<file path="config.mk">
export PLATFORM = asap7
export DESIGN_NAME = bus_arbiter
export DESIGN_NICKNAME = d
export VERILOG_FILES = /design/src/rtl/polaris_pkg.sv /design/src/rtl/bus_watchdog.sv /design/src/rtl/bus_arbiter.sv
export SDC_FILE = /design/constraint.sdc
export NUM_CORES = 1
export LEC_CHECK = 0
export ABC_AREA = 0
export BUFFER_PORTS_ARGS = -buffer_cell BUFx2_ASAP7_75t_R
export CORE_ASPECT_RATIO = 0.8
export CORE_MARGIN = 2.5
export CORE_UTILIZATION = 30
export CORNER = BC
export DETAILED_ROUTE_END_ITERATION = 8
export PLACE_DENSITY = 0.85
export SLEW_MARGIN = 15
export SYNTH_ARGS = -nofsm -noshare
export SYNTH_HDL_FRONTEND = slang
export SYNTH_SLANG_ARGS = --single-unit
</file>
<file path="constraint.sdc">
# times in ps, capacitances in fF
create_clock -name clk_i -period 210 [get_ports clk_i]
set_input_delay 21 -clock clk_i [delete_from_list [all_inputs] [get_ports clk_i]]
set_output_delay 21 -clock clk_i [all_outputs]
set_load 1 [all_outputs]
</file>
<file path="src/rtl/polaris_pkg.sv">
// polaris_pkg: shared arbiter state encoding, transfer sizes and bus widths
package polaris_pkg;
  typedef enum logic [1:0] {IDLE = 2'd0, OWN0 = 2'd1, OWN1 = 2'd2} state_e;
  localparam logic [1:0] SIZE_BYTE  = 2'd0;
  localparam logic [1:0] SIZE_HALF  = 2'd1;
  localparam logic [1:0] SIZE_WORD  = 2'd2;
  localparam logic [1:0] SIZE_DWORD = 2'd3;
  localparam int ADR_W = 64;
  localparam int DAT_W = 16;
endpackage

</file>
<file path="src/rtl/bus_watchdog.sv">
// bus_watchdog: 8-bit stall counter that flags the cycle an owner hits TIMEOUT
module bus_watchdog #(
  parameter int unsigned TIMEOUT = 255
) (
  input  logic clk_i,
  input  logic reset_ni,
  input  logic clr_i,
  input  logic en_i,
  output logic timeout_o
);
  localparam logic [7:0] LIM = 8'(TIMEOUT - 1);
  logic [7:0] cnt_q, cnt_d;
  assign cnt_d = clr_i ? 8'd0 : en_i ? cnt_q + 8'd1 : cnt_q;
  // the pulse fires in the cycle whose stall would bring the count to TIMEOUT
  assign timeout_o = (TIMEOUT != 0) && en_i && (cnt_q == LIM);
  always_ff @(posedge clk_i) begin
    cnt_q <= !reset_ni ? 8'd0 : cnt_d;
  end
endmodule

</file>
<file path="src/rtl/bus_arbiter.sv">
// bus_arbiter: two-master round-robin bus arbiter with watchdog release
module bus_arbiter
  import polaris_pkg::*;
#(
  parameter int unsigned TIMEOUT = 255
) (
  input  logic             clk_i,
  input  logic             reset_ni,
  input  logic             m0_req_i,
  input  logic [ADR_W-1:0] m0_adr_i,
  input  logic [1:0]       m0_size_i,
  input  logic             m0_we_i,
  input  logic             m0_vpa_i,
  input  logic [DAT_W-1:0] m0_dat_i,
  output logic             m0_gnt_o,
  output logic             m0_ack_o,
  output logic             m0_err_o,
  output logic [DAT_W-1:0] m0_dat_o,
  input  logic             m1_req_i,
  input  logic [ADR_W-1:0] m1_adr_i,
  input  logic [1:0]       m1_size_i,
  input  logic             m1_we_i,
  input  logic             m1_vpa_i,
  input  logic [DAT_W-1:0] m1_dat_i,
  output logic             m1_gnt_o,
  output logic             m1_ack_o,
  output logic             m1_err_o,
  output logic [DAT_W-1:0] m1_dat_o,
  output logic             cyc_o,
  output logic [ADR_W-1:0] adr_o,
  output logic [1:0]       size_o,
  output logic             we_o,
  output logic             vpa_o,
  output logic [DAT_W-1:0] dat_o,
  input  logic             ack_i,
  input  logic [DAT_W-1:0] dat_i
);
  state_e     state_q;
  logic       last_q;
  logic [1:0] blk_q;
  logic       own0, own1, ack_fwd, tmo, el0, el1;
  assign own0     = state_q == OWN0;
  assign own1     = state_q == OWN1;
  assign m0_gnt_o = own0;
  assign m1_gnt_o = own1;
  assign cyc_o    = own0 ? m0_req_i  : own1 ? m1_req_i  : 1'b0;
  assign adr_o    = own0 ? m0_adr_i  : own1 ? m1_adr_i  : '0;
  assign size_o   = own0 ? m0_size_i : own1 ? m1_size_i : '0;
  assign we_o     = own0 ? m0_we_i   : own1 ? m1_we_i   : 1'b0;
  assign vpa_o    = own0 ? m0_vpa_i  : own1 ? m1_vpa_i  : 1'b0;
  assign dat_o    = own0 ? m0_dat_i  : own1 ? m1_dat_i  : '0;
  assign ack_fwd  = cyc_o & ack_i;
  assign m0_ack_o = own0 & ack_fwd;
  assign m1_ack_o = own1 & ack_fwd;
  assign m0_err_o = own0 & tmo;
  assign m1_err_o = own1 & tmo;
  assign m0_dat_o = dat_i;
  assign m1_dat_o = dat_i;
  assign el0      = m0_req_i & ~blk_q[0];
  assign el1      = m1_req_i & ~blk_q[1];
  // clearing throughout IDLE guarantees a fresh count on every tenure entry
  bus_watchdog #(.TIMEOUT(TIMEOUT)) u_wdog (
    .clk_i    (clk_i),
    .reset_ni (reset_ni),
    .clr_i    (~(own0 | own1) | ack_fwd),
    .en_i     (cyc_o & ~ack_i),
    .timeout_o(tmo)
  );
  always_ff @(posedge clk_i) begin
    if (!reset_ni) begin
      state_q <= IDLE;
      last_q  <= 1'b1;
      blk_q   <= 2'b00;
    end else begin
      blk_q <= (blk_q & {m1_req_i, m0_req_i}) | {m1_err_o, m0_err_o};
      case (state_q)
        OWN0: if (!m0_req_i || tmo) begin
          state_q <= IDLE;
          last_q  <= 1'b0;
        end
        OWN1: if (!m1_req_i || tmo) begin
          state_q <= IDLE;
          last_q  <= 1'b1;
        end
        default: state_q <= (el0 && (!el1 || last_q)) ? OWN0 : el1 ? OWN1 : IDLE;
      endcase
    end
  end
endmodule

</file>
==> metrics.md, run 1 <==
| Metric | Value |
|---|---|
| Run status | `finished, violations left` |
| Failing checks | `negative setup slack` |
| Crit-path cells | `INVx2, NAND2x2, INVx3, BUFx12f, AO22x2, BUFx2` |
| Post-synth top flop | `DFFHQNx1` |
| Period utilisation layout | `1.01` |
| Worst-Skew Late Latency | `32 ps` |
| Yosys top cell area share | `0.438` |
| Crit. End Element | `output pin` |
| Highest clock rate | `4.73 GHz` |
| R2R cell count | `7` |
| Synth top area cells | `AO22x1, DFFHQNx1, BUFx2, AND3x1, AO211x2` |
| DR pass1 iterations | `4` |
| WP depth | `6` |
| Syn avg cell area | `0.119 um2` |
| Clock skew | `2.68 ps` |
| Synthesis-to-finish area growth | `83.6%` |
| Max-cap violation count | `0` |
| Synth top cells by count | `AO22x1, BUFx2, DFFHQNx1, AND3x1` |
| WL M2 | `433 um` |
| CP endpoint | `dat_o[7]` |
| Iter 0 DRT Violations | `114` |
| Post-Syn Area | `25.2 um2` |
| Area leader, netlist | `AO22x1` |
| Routed WL | `1640 um` |
| CP bufs+invs | `4` |
| Fin util | `0.581` |
| Slew Viols, Final | `0` |
| Worst setup margin | `-1.26 ps` |
| #FFs+latches synth | `13` |
| Startpoint types | `register` |
| DRC | `0` |
| DRT antenna net count | `0` |
| Final nets | `641` |
| Wire length per cell | `3.22 um` |
| I/O pins | `312` |
| Starting Density | `0.317` |
| Synth async-reset ratio | `0` |
| Vias | `3,499` |
| Largest stage delay on the critical path | `52 ps` |
| Peak supply drop | `2.70 mV` |
| Hold_ws | `3.78 ps` |
| M3 routed wirelength | `597 um` |
| Sequential-to-total area share from yosys stat | `0.151` |
| Crit path max fanout | `45` |
| Remaining Overflow, GRT | `0` |
| Clk root buf | `BUFx2` |
| WP data required | `189 ps` |
| CP top delay family | `flip-flops` |
| CP startpoint | `state_q[1]$_SDFFE_PN0P_` |
| Core area | `79.5 um2` |
| Fill cell count | `400` |
| Chip height | `13.2 um` |
| Die Width | `15.2 um` |
| Aggregate global-route resource usage | `0.0879` |
| Minimum clock period | `211 ps` |
| P per Cell Area | `9960 nW/um2` |
| Worst reg2reg endpoint | `u_wdog.cnt_q[1]$_SDFFE_PP0P_` |
| Standard-cell rows | `29` |
| CTS tree | `done` |
| Unique masters post-synth | `27` |
| Post-Syn Nets | `400` |
| RSZ-0062 raised after global routing | `yes` |
| First-pass GRT wire length | `2160 um` |
| Place WS | `26.0 ps` |
| Worst min path class | `primary input to register` |
| Vias per cell | `6.87` |
| YS warnings | `1` |
| Leakage | `29.0 nW` |
| CTS clock-pin slew for the worst setup and hold paths | `18 ps` |
| Final setup fails | `10` |
| Worst Path Class, Setup | `register to output pin` |
| Reg2reg start | `state_q[0]$_SDFFE_PN0P_` |
| DPL Wire Length | `1420 um` |
| Cells after Synth | `211` |
| Max Used Layer | `M6` |
| Number of diodes | `0` |
| Worst path arrival time | `190 ps` |
| Number of global-route vias before repair | `3,279` |
| Most common cell in the netlist | `AO22x1` |
| Tightest Pin Transition | `50.4 ps` |
| Inserted Clock Buffers | `3` |
| Final hold vios | `0` |
| CTS Hold Bufs | `0` |
| Worst-case clock buffer depth | `2` |
| PortBufs | `263` |
| Final GP Congestion | `0.604` |
| Slowest cell on crit path | `DFFHQNx2` |
| Clk sink count | `13` |
| R2r setup slk | `10 ps` |
| Full die area | `201 um2` |
| Share of cells above drive strength 1 | `0.745` |
| CTS H-Tree Depth | `1` |
| Slew HR | `0.843` |
| M4 WL | `410 um` |
| Largest net degree at the start of global routing | `54` |
-- worst min-delay path by stage --
stage | from | end | slack [ps] | cells past startpoint
2_1_floorplan | reset_ni | blk_q[0]$_SDFF_PN0_ | 21 | 1
3_3_place_gp | reset_ni | blk_q[0]$_SDFF_PN0_ | 39 | 2
3_5_place_dp | reset_ni | blk_q[0]$_SDFF_PN0_ | 39 | 2
4_1_cts | reset_ni | blk_q[0]$_SDFF_PN0_ | 2 | 2
5_1_grt | reset_ni | blk_q[0]$_SDFF_PN0_ | 3 | 2
6_report | reset_ni | blk_q[0]$_SDFF_PN0_ | 4 | 2
-- cell families after synthesis --
| kind of cell | synth area share |
|---|---|
| XOR/XNOR | 0.0127 |
| buffers and inverters | 0.166 |
| AO/OA/AOI/OAI | 0.544 |
| AND/OR/NAND/NOR | 0.127 |
| flip-flops | 0.151 |
-- stage by stage --
step | instances | area (um2) | setup TNS [ps] | power (mW)
2_1_floorplan | 211 | 25.2 | 0 | 0.221
3_3_place_gp | 490 | 43.3 | 0 | 0.353
3_5_place_dp | 490 | 43.3 | 0 | 0.356
4_1_cts | 501 | 44.5 | -4.06 | 0.443
5_1_grt | 509 | 46.2 | -136 | 0.476
6_report | 509 | 46.2 | -4.50 | 0.460
-- final cells by class --
class	instances	area [um2]	share of cell area
sequential	13	3.82	0.0826
timing repair buffer	287	22.1	0.479
inverter	9	0.510	0.0110
multi-input combinational	138	17.6	0.381
tap	58	1.69	0.0366
clock buffer	4	0.452	0.00978
-- report_power, final --
| part | internal [mW] | switching, mW |
|---|---|---|
| clock | 0.0512 | 0.0339 |
| combinational | 0.167 | 0.108 |
| sequential | 0.0964 | 0.00370 |
| total | 0.314 | 0.146 |
-- cell usage in the layout, fill, tap and decap left out --
cell type | netlist | layout
BUFx2 | 51 | 254
AO22x1 | 84 | 66
BUFx3 | 0 | 30
AO22x2 | 0 | 18
DFFHQNx1 | 13 | 11
AND3x1 | 8 | 8
OAI21x1 | 6 | 6
OR3x1 | 5 | 5
INVx1 | 6 | 4
AND2x2 | 4 | 4
NAND2x2 | 1 | 3
INVx3 | 1 | 3
OR4x1 | 3 | 3
AO211x2 | 3 | 3
NOR2x1 | 3 | 3
OA21x2 | 3 | 3
INVx2 | 2 | 2
OR3x2 | 2 | 2
XOR2x2 | 2 | 2
AO21x1 | 2 | 2
OA211x2 | 2 | 2
BUFx6f | 0 | 2
BUFx10 | 0 | 2
BUFx12f | 0 | 2
DFFHQNx2 | 0 | 2
OR5x1 | 1 | 1
AOI221x1 | 1 | 1
NAND2x1 | 3 | 1
NOR3x1 | 1 | 1
AND4x1 | 1 | 1
AO32x1 | 1 | 1
NAND3x1 | 1 | 1
AO31x2 | 1 | 1
BUFx12 | 0 | 1
-- sequential cells by signal, summed over array words and instances, names as in the netlist --
register      flops
blk_q             2
state_q           2
last_q            1
u_wdog.cnt_q      8
-- repair_timing --
item	in CTS	in global routing
gates cloned	0	1
endpoints found under the setup margin	88	88
pin swaps	1	13
setup buffers	7	8
gates resized for setup	4	44
-- routing by layer --
layer,vias up,track usage
M1,1277,-
M2,1680,0.138
M3,360,0.131
M4,159,0.110
M5,23,0.0655
M6,0,0.00430
M7,-,0
Power figures use the tool's default switching activity.
==> inputs of run 2 (changes only) <==
--- a/config.mk
+++ b/config.mk
@@ -8,7 +8,7 @@
 export ABC_AREA = 0
 export BUFFER_PORTS_ARGS = -buffer_cell BUFx2_ASAP7_75t_R
 export CORE_ASPECT_RATIO = 0.8
-export CORE_MARGIN = 2.5
+export CORE_MARGIN = 1
 export CORE_UTILIZATION = 30
 export CORNER = BC
 export DETAILED_ROUTE_END_ITERATION = 8
==> metrics.md, run 2 (synthesized netlist as in run 1, its figures left out) <==
| Metric | Value |
|---|---|
| Run status | `complete, no violations` |
| Inserted Clock Buffers | `3 (unchanged)` |
| Routing usage on M4 | `0.0819 (-0.0283)` |
| Worst path arrival time | `188 ps (-3 ps)` |
| Final setup fails | `0 (-10)` |
| Number of diodes | `0 (unchanged)` |
| Slowest cell on crit path | `DFFHQNx2` |
| Crit. End Element | `output pin` |
| Biggest regs | `u_wdog.cnt_q x8, blk_q x2, state_q x2` |
| Slew Viols, Final | `0 (unchanged)` |
| Standard-cell rows | `30 (+3.4%)` |
| Register area | `3.82 um2 (unchanged)` |
| GRT M3 Usage | `0.174 (+0.0425)` |
| Die Width | `12.2 um (-20%)` |
| Place WS | `22.0 ps (-4.05 ps)` |
| Final GP Congestion | `0.629 (+4.1%)` |
| Most common cell after layout, fill and taps aside | `BUFx2` |
| PortBufs | `263 (unchanged)` |
| Final nets | `634 (-1.1%)` |
| Fin util | `0.546 (-0.0359)` |
| CP bufs+invs | `4 (unchanged)` |
| Starting Density | `0.305 (-0.0122)` |
| Slew HR | `0.836 (-0.00685)` |
| CTS clock-pin slew for the worst setup and hold paths | `18 ps (about the same)` |
| DPL Wire Length | `1060 um (-25%)` |
| Clk sink count | `13 (unchanged)` |
| CTS H-Tree Depth | `1 (unchanged)` |
| GR Util M2 | `0.202 (+0.0644)` |
| CP top delay family | `buffers and inverters` |
| DRC | `0 (unchanged)` |
| Highest clock rate | `4.79 GHz (+1.3%)` |
| Number of global-route vias before repair | `3,318 (+1.2%)` |
| Largest stage delay on the critical path | `48 ps (-4 ps)` |
| Crit path max fanout | `50 (+11%)` |
| Final hold vios | `0 (unchanged)` |
| Hold_ws | `6.02 ps (+2.24 ps)` |
| Clock skew | `1.94 ps (-0.740 ps)` |
| Vias | `3,458 (-1.2%)` |
| Total power | `0.418 mW (-9.2%)` |
| Wire length per cell | `2.46 um (-24%)` |
| WP data required | `189 ps (about the same)` |
| Final instance area | `45.1 um2 (-2.4%)` |
| Remaining Overflow, GRT | `0 (unchanged)` |
| CTS tree | `done` |
| Minimum clock period | `209 ps (-2.68 ps)` |
| Global route hottest layer | `M2` |
| Max reg flops | `8 (unchanged)` |
| Routed WL | `1240 um (-24%)` |
| Leakage | `27.2 nW (-6.3%)` |
| Multi-input logic area | `17.6 um2 (unchanged)` |
| Startpoint types | `register` |
| Crit-path cells | `INVx3, NAND2x2, INVx2, BUFx10, AO22x1, BUFx2` |
| Peak supply drop | `3.26 mV (+21%)` |
| Max-cap violation count | `0 (unchanged)` |
| Vias per cell | `6.86 (-0.19%)` |
| Share of cells above drive strength 1 | `0.741 (-0.00402)` |
| Worst Path Class, Setup | `register to output pin` |
| Most frequent cells in the layout | `BUFx2, AO22x1, AO22x2` |
| I/O pins | `312 (unchanged)` |
| First-pass GRT wire length | `1750 um (-19%)` |
| DRT antenna net count | `0 (unchanged)` |
| Worst-Skew Late Latency | `31 ps (about the same)` |
| Core area | `82.7 um2 (+4.0%)` |
| Period utilisation layout | `0.993 (-0.0128)` |
| Setup TNS | `0 ps (+4.50 ps)` |
| Aggregate global-route resource usage | `0.112 (+0.0244)` |
| Worst setup margin | `1.41 ps (+2.68 ps)` |
| Clk root buf | `BUFx2` |
| Full die area | `125 um2 (-38%)` |
| Cell Area, Placed | `43.3 um2 (about the same)` |
| Placed Cells incl. Taps | `491 (+0.20%)` |
| DR pass1 iterations | `4 (unchanged)` |
| Worst min path class | `primary input to register` |
| Top reg by flops | `u_wdog.cnt_q` |
| RSZ-0062 raised after global routing | `yes` |
| Fill cell count | `411 (+2.8%)` |
| Chip height | `10.2 um (-23%)` |
| Worst-case clock buffer depth | `2 (unchanged)` |
| Synthesis-to-finish area growth | `79.1%` |
| P per Cell Area | `9270 nW/um2 (-7.0%)` |
| Iter 0 DRT Violations | `45 (-61%)` |
| CTS Hold Bufs | `0 (unchanged)` |
| Non-filler cells, final | `504 (-0.98%)` |
| Largest net degree at the start of global routing | `51 (-5.6%)` |
| Tightest Pin Transition | `52.5 ps (+2.19 ps)` |
-- run 2: cell types whose count changed in the layout (fill, tap and decap cells not counted) --
| cell | change |
|---|---|
| BUFx3 | -17 |
| BUFx2 | +11 |
| BUFx12f | -2 |
| BUFx6f | +2 |
| INVx2 | +2 |
| INVx3 | -2 |
| BUFx12 | -1 |
-- run 2: per-layer routing --
metal / routed length (um) / vias up
M7: 0 / -
M6: 7 / 2
M5: 224 / 11
M4: 223 / 202
M3: 436 / 392
M2: 349 / 1588
M1: - / 1263
-- run 2: power by group --
group	switching (mW)	internal, mW
Clock	0.0311	0.0253
Combinational	0.102	0.160
Sequential	0.00330	0.0966
-- run 2: worst register-to-register path: stages (launching register included) --
cell      delay (ps)
DFFHQNx2          49
BUFx6f            17
OR3x2             33
NAND2x2           19
AOI221x1          31
OA211x2           40
-- run 2: final cells by class --
type,instances,share of cell area
Timing Repair Buffer,280,0.469
Multi-Input combinational cell,138,0.390
Sequential cell,13,0.0847
Tap cell,60,0.0388
Inverter,9,0.0107
Clock buffer,4,0.00647
-- run 2: worst paths after layout --
check	from	end	slack, ps	cells after the start
min	reset_ni	blk_q[0]$_SDFF_PN0_	6	2
max reg2reg	state_q[0]$_SDFFE_PN0P_	u_wdog.cnt_q[4]$_SDFFE_PP0P_	20	5
min reg2reg	u_wdog.cnt_q[7]$_SDFFE_PP0P_	u_wdog.cnt_q[7]$_SDFFE_PP0P_	48	2
max	state_q[0]$_SDFFE_PN0P_	adr_o[33]	1	6
-- run 2: repair_timing --
action / CTS / global route
gates cloned: 1 / 0
pin swaps: 0 / 13
endpoints found under the setup margin: 87 / 86
gates resized for setup: 11 / 22
setup buffers: 5 / 3
hold endpoints to repair: 0 / 0
==> inputs of run 3 (changes only) <==
--- a/config.mk
+++ b/config.mk
@@ -12,6 +12,7 @@
 export CORE_UTILIZATION = 30
 export CORNER = BC
 export DETAILED_ROUTE_END_ITERATION = 8
+export GPL_TIMING_DRIVEN = 0
 export PLACE_DENSITY = 0.85
 export SLEW_MARGIN = 15
 export SYNTH_ARGS = -nofsm -noshare
==> constraint.sdc (replaced) <==
# times in ps, capacitances in fF
create_clock -name clk_i -period 270 [get_ports clk_i]
set_input_delay 27 -clock clk_i [delete_from_list [all_inputs] [get_ports clk_i]]
set_output_delay 27 -clock clk_i [all_outputs]
set_load 0.5 [all_outputs]
==> metrics.md, run 3 (synthesized netlist as in run 1, its figures left out) <==
| Metric | Value |
|---|---|
| CTS clock-pin slew for the worst setup and hold paths | `18 ps (about the same)` |
| Number of global-route vias before repair | `3,626 (+9.3%)` |
| Slew HR | `0.801 (-0.0353)` |
| Worst path arrival time | `232 ps (+44 ps)` |
| Vias per cell | `6.42 (-6.5%)` |
| Final setup fails | `0 (unchanged)` |
| Die Width | `12.2 um (unchanged)` |
| Run status | `complete, no violations` |
| Standard-cell rows | `30 (unchanged)` |
| Startpoint types | `register` |
| First-pass GRT wire length | `1850 um (+5.7%)` |
| Worst min path class | `primary input to register` |
| Fill cell count | `482 (+17%)` |
| Clk sink count | `13 (unchanged)` |
| Vias | `3,651 (+5.6%)` |
| DRC | `0 (unchanged)` |
| Largest stage delay on the critical path | `50 ps (+2 ps)` |
| Tightest Pin Transition | `63.8 ps (+11.3 ps)` |
| Remaining Overflow, GRT | `0 (unchanged)` |
| Share of cells above drive strength 1 | `0.727 (-0.0141)` |
| Chip height | `10.2 um (unchanged)` |
| Peak supply drop | `2.34 mV (-28%)` |
| Top reg by flops | `u_wdog.cnt_q` |
| PortBufs | `294 (+12%)` |
| Number of diodes | `0 (unchanged)` |
| Crit. End Element | `output pin` |
| CTS Hold Bufs | `0 (unchanged)` |
| DRT antenna net count | `0 (unchanged)` |
| Worst-case clock buffer depth | `2 (unchanged)` |
| Cell mode on critical path | `BUFx2` |
| Slowest cell on crit path | `DFFHQNx1` |
| Final nets | `699 (+10%)` |
| Iter 0 DRT Violations | `22 (-51%)` |
| Highest clock rate | `3.86 GHz` |
| Period utilisation layout | `0.959` |
| Aggregate global-route resource usage | `0.119 (+0.00627)` |
| Clk root buf | `BUFx2` |
| CTS tree | `done` |
| Biggest regs | `u_wdog.cnt_q x8, blk_q x2, state_q x2` |
| Largest net degree at the start of global routing | `11 (-78%)` |
| Minimum clock period | `259 ps` |
| Worst-Skew Late Latency | `31 ps (about the same)` |
| Postcts setup bufs | `0 (-5)` |
| RSZ-0062 raised after global routing | `no` |
| I/O pins | `312 (unchanged)` |
| Final GP Congestion | `0.625 (-0.53%)` |
| Core area | `82.7 um2 (unchanged)` |
| Leakage | `27.2 nW (+0.23%)` |
| Crit-path cells | `INVx3, NAND2x1, INVx1, BUFx2, BUFx2, AO22x1, BUFx2` |
| Most common cell after layout, fill and taps aside | `BUFx2` |
| Max-cap violation count | `0 (unchanged)` |
| Wire length per cell | `2.32 um (-6.0%)` |
| Most frequent cells in the layout | `BUFx2, AO22x1, DFFHQNx1` |
| Synthesis-to-finish area growth | `93.2%` |
| Worst Path Class, Setup | `register to output pin` |
| Full die area | `125 um2 (unchanged)` |
| Inserted Clock Buffers | `3 (unchanged)` |
| CTS H-Tree Depth | `1 (unchanged)` |
| DR pass1 iterations | `4 (unchanged)` |
| CP bufs+invs | `5 (+1)` |
| CP top delay family | `buffers and inverters` |
| P per Cell Area | `6740 nW/um2 (-27%)` |
| Setup TNS | `0 ps (unchanged)` |
| Starting Density | `0.305 (unchanged)` |
| Routed WL | `1320 um (+6.1%)` |
| Fin util | `0.589 (+0.0430)` |
| Final hold vios | `0 (unchanged)` |
| DPL Wire Length | `1210 um (+14%)` |
| Crit path max fanout | `10 (-80%)` |
| Slew Viols, Final | `0 (unchanged)` |
| WP data required | `243 ps (+54 ps)` |
| Max reg flops | `8 (unchanged)` |
| CTS resizes | `0 (-11)` |
| Clock skew | `1.83 ps (-0.117 ps)` |
==> run 3: area by class of cell <==
cell class                 count  area (um2)  area share
timing repair buffer         294        21.4       0.441
multi-input combinational    138        17.2       0.354
sequential                    13        3.79      0.0779
buffer                        51        3.72      0.0764
tap                           60        1.75      0.0360
inverter                       9       0.452     0.00929
clock buffer                   4       0.292     0.00599
==> run 3: final timing paths <==
check	to	depth (start not counted)	start	slack [ps]
hold / removal	blk_q[0]$_SDFF_PN0_	2	reset_ni	11
setup / recovery	adr_o[52]	7	state_q[0]$_SDFFE_PN0P_	11
setup reg to reg	last_q$_SDFFE_PN1P_	5	u_wdog.cnt_q[1]$_SDFFE_PP0P_	73
hold reg to reg	u_wdog.cnt_q[7]$_SDFFE_PP0P_	2	u_wdog.cnt_q[7]$_SDFFE_PP0P_	47
==> run 3: through the flow <==
stage               hold slack [ps]  area (um2)  total power, mW  worst slack [ps]  instances
floorplan                      27.2        25.2            0.161              79.6        211
global placement               45.9        48.4            0.284              50.0        565
detailed placement             45.7        48.4            0.287              47.5        565
CTS                            10.6        48.7            0.329              10.8        569
global route                   8.98        48.7            0.340              2.52        569
finish                         10.7        48.7            0.328              11.2        569
==> run 3: per-layer routing <==
layer	share of wire	wire (um)	global-route usage
M7	0	0	0
M6	0	0	0
M5	0.15	198	0.0933
M4	0.19	253	0.0983
M3	0.38	507	0.207
M2	0.27	359	0.195
==> run 3: where the power goes <==
group / total [mW] / switching, mW / internal [mW]
clock network: 0.0444 / 0.0247 / 0.0197
registers: 0.0774 / 0.00259 / 0.0748
logic: 0.206 / 0.0737 / 0.132
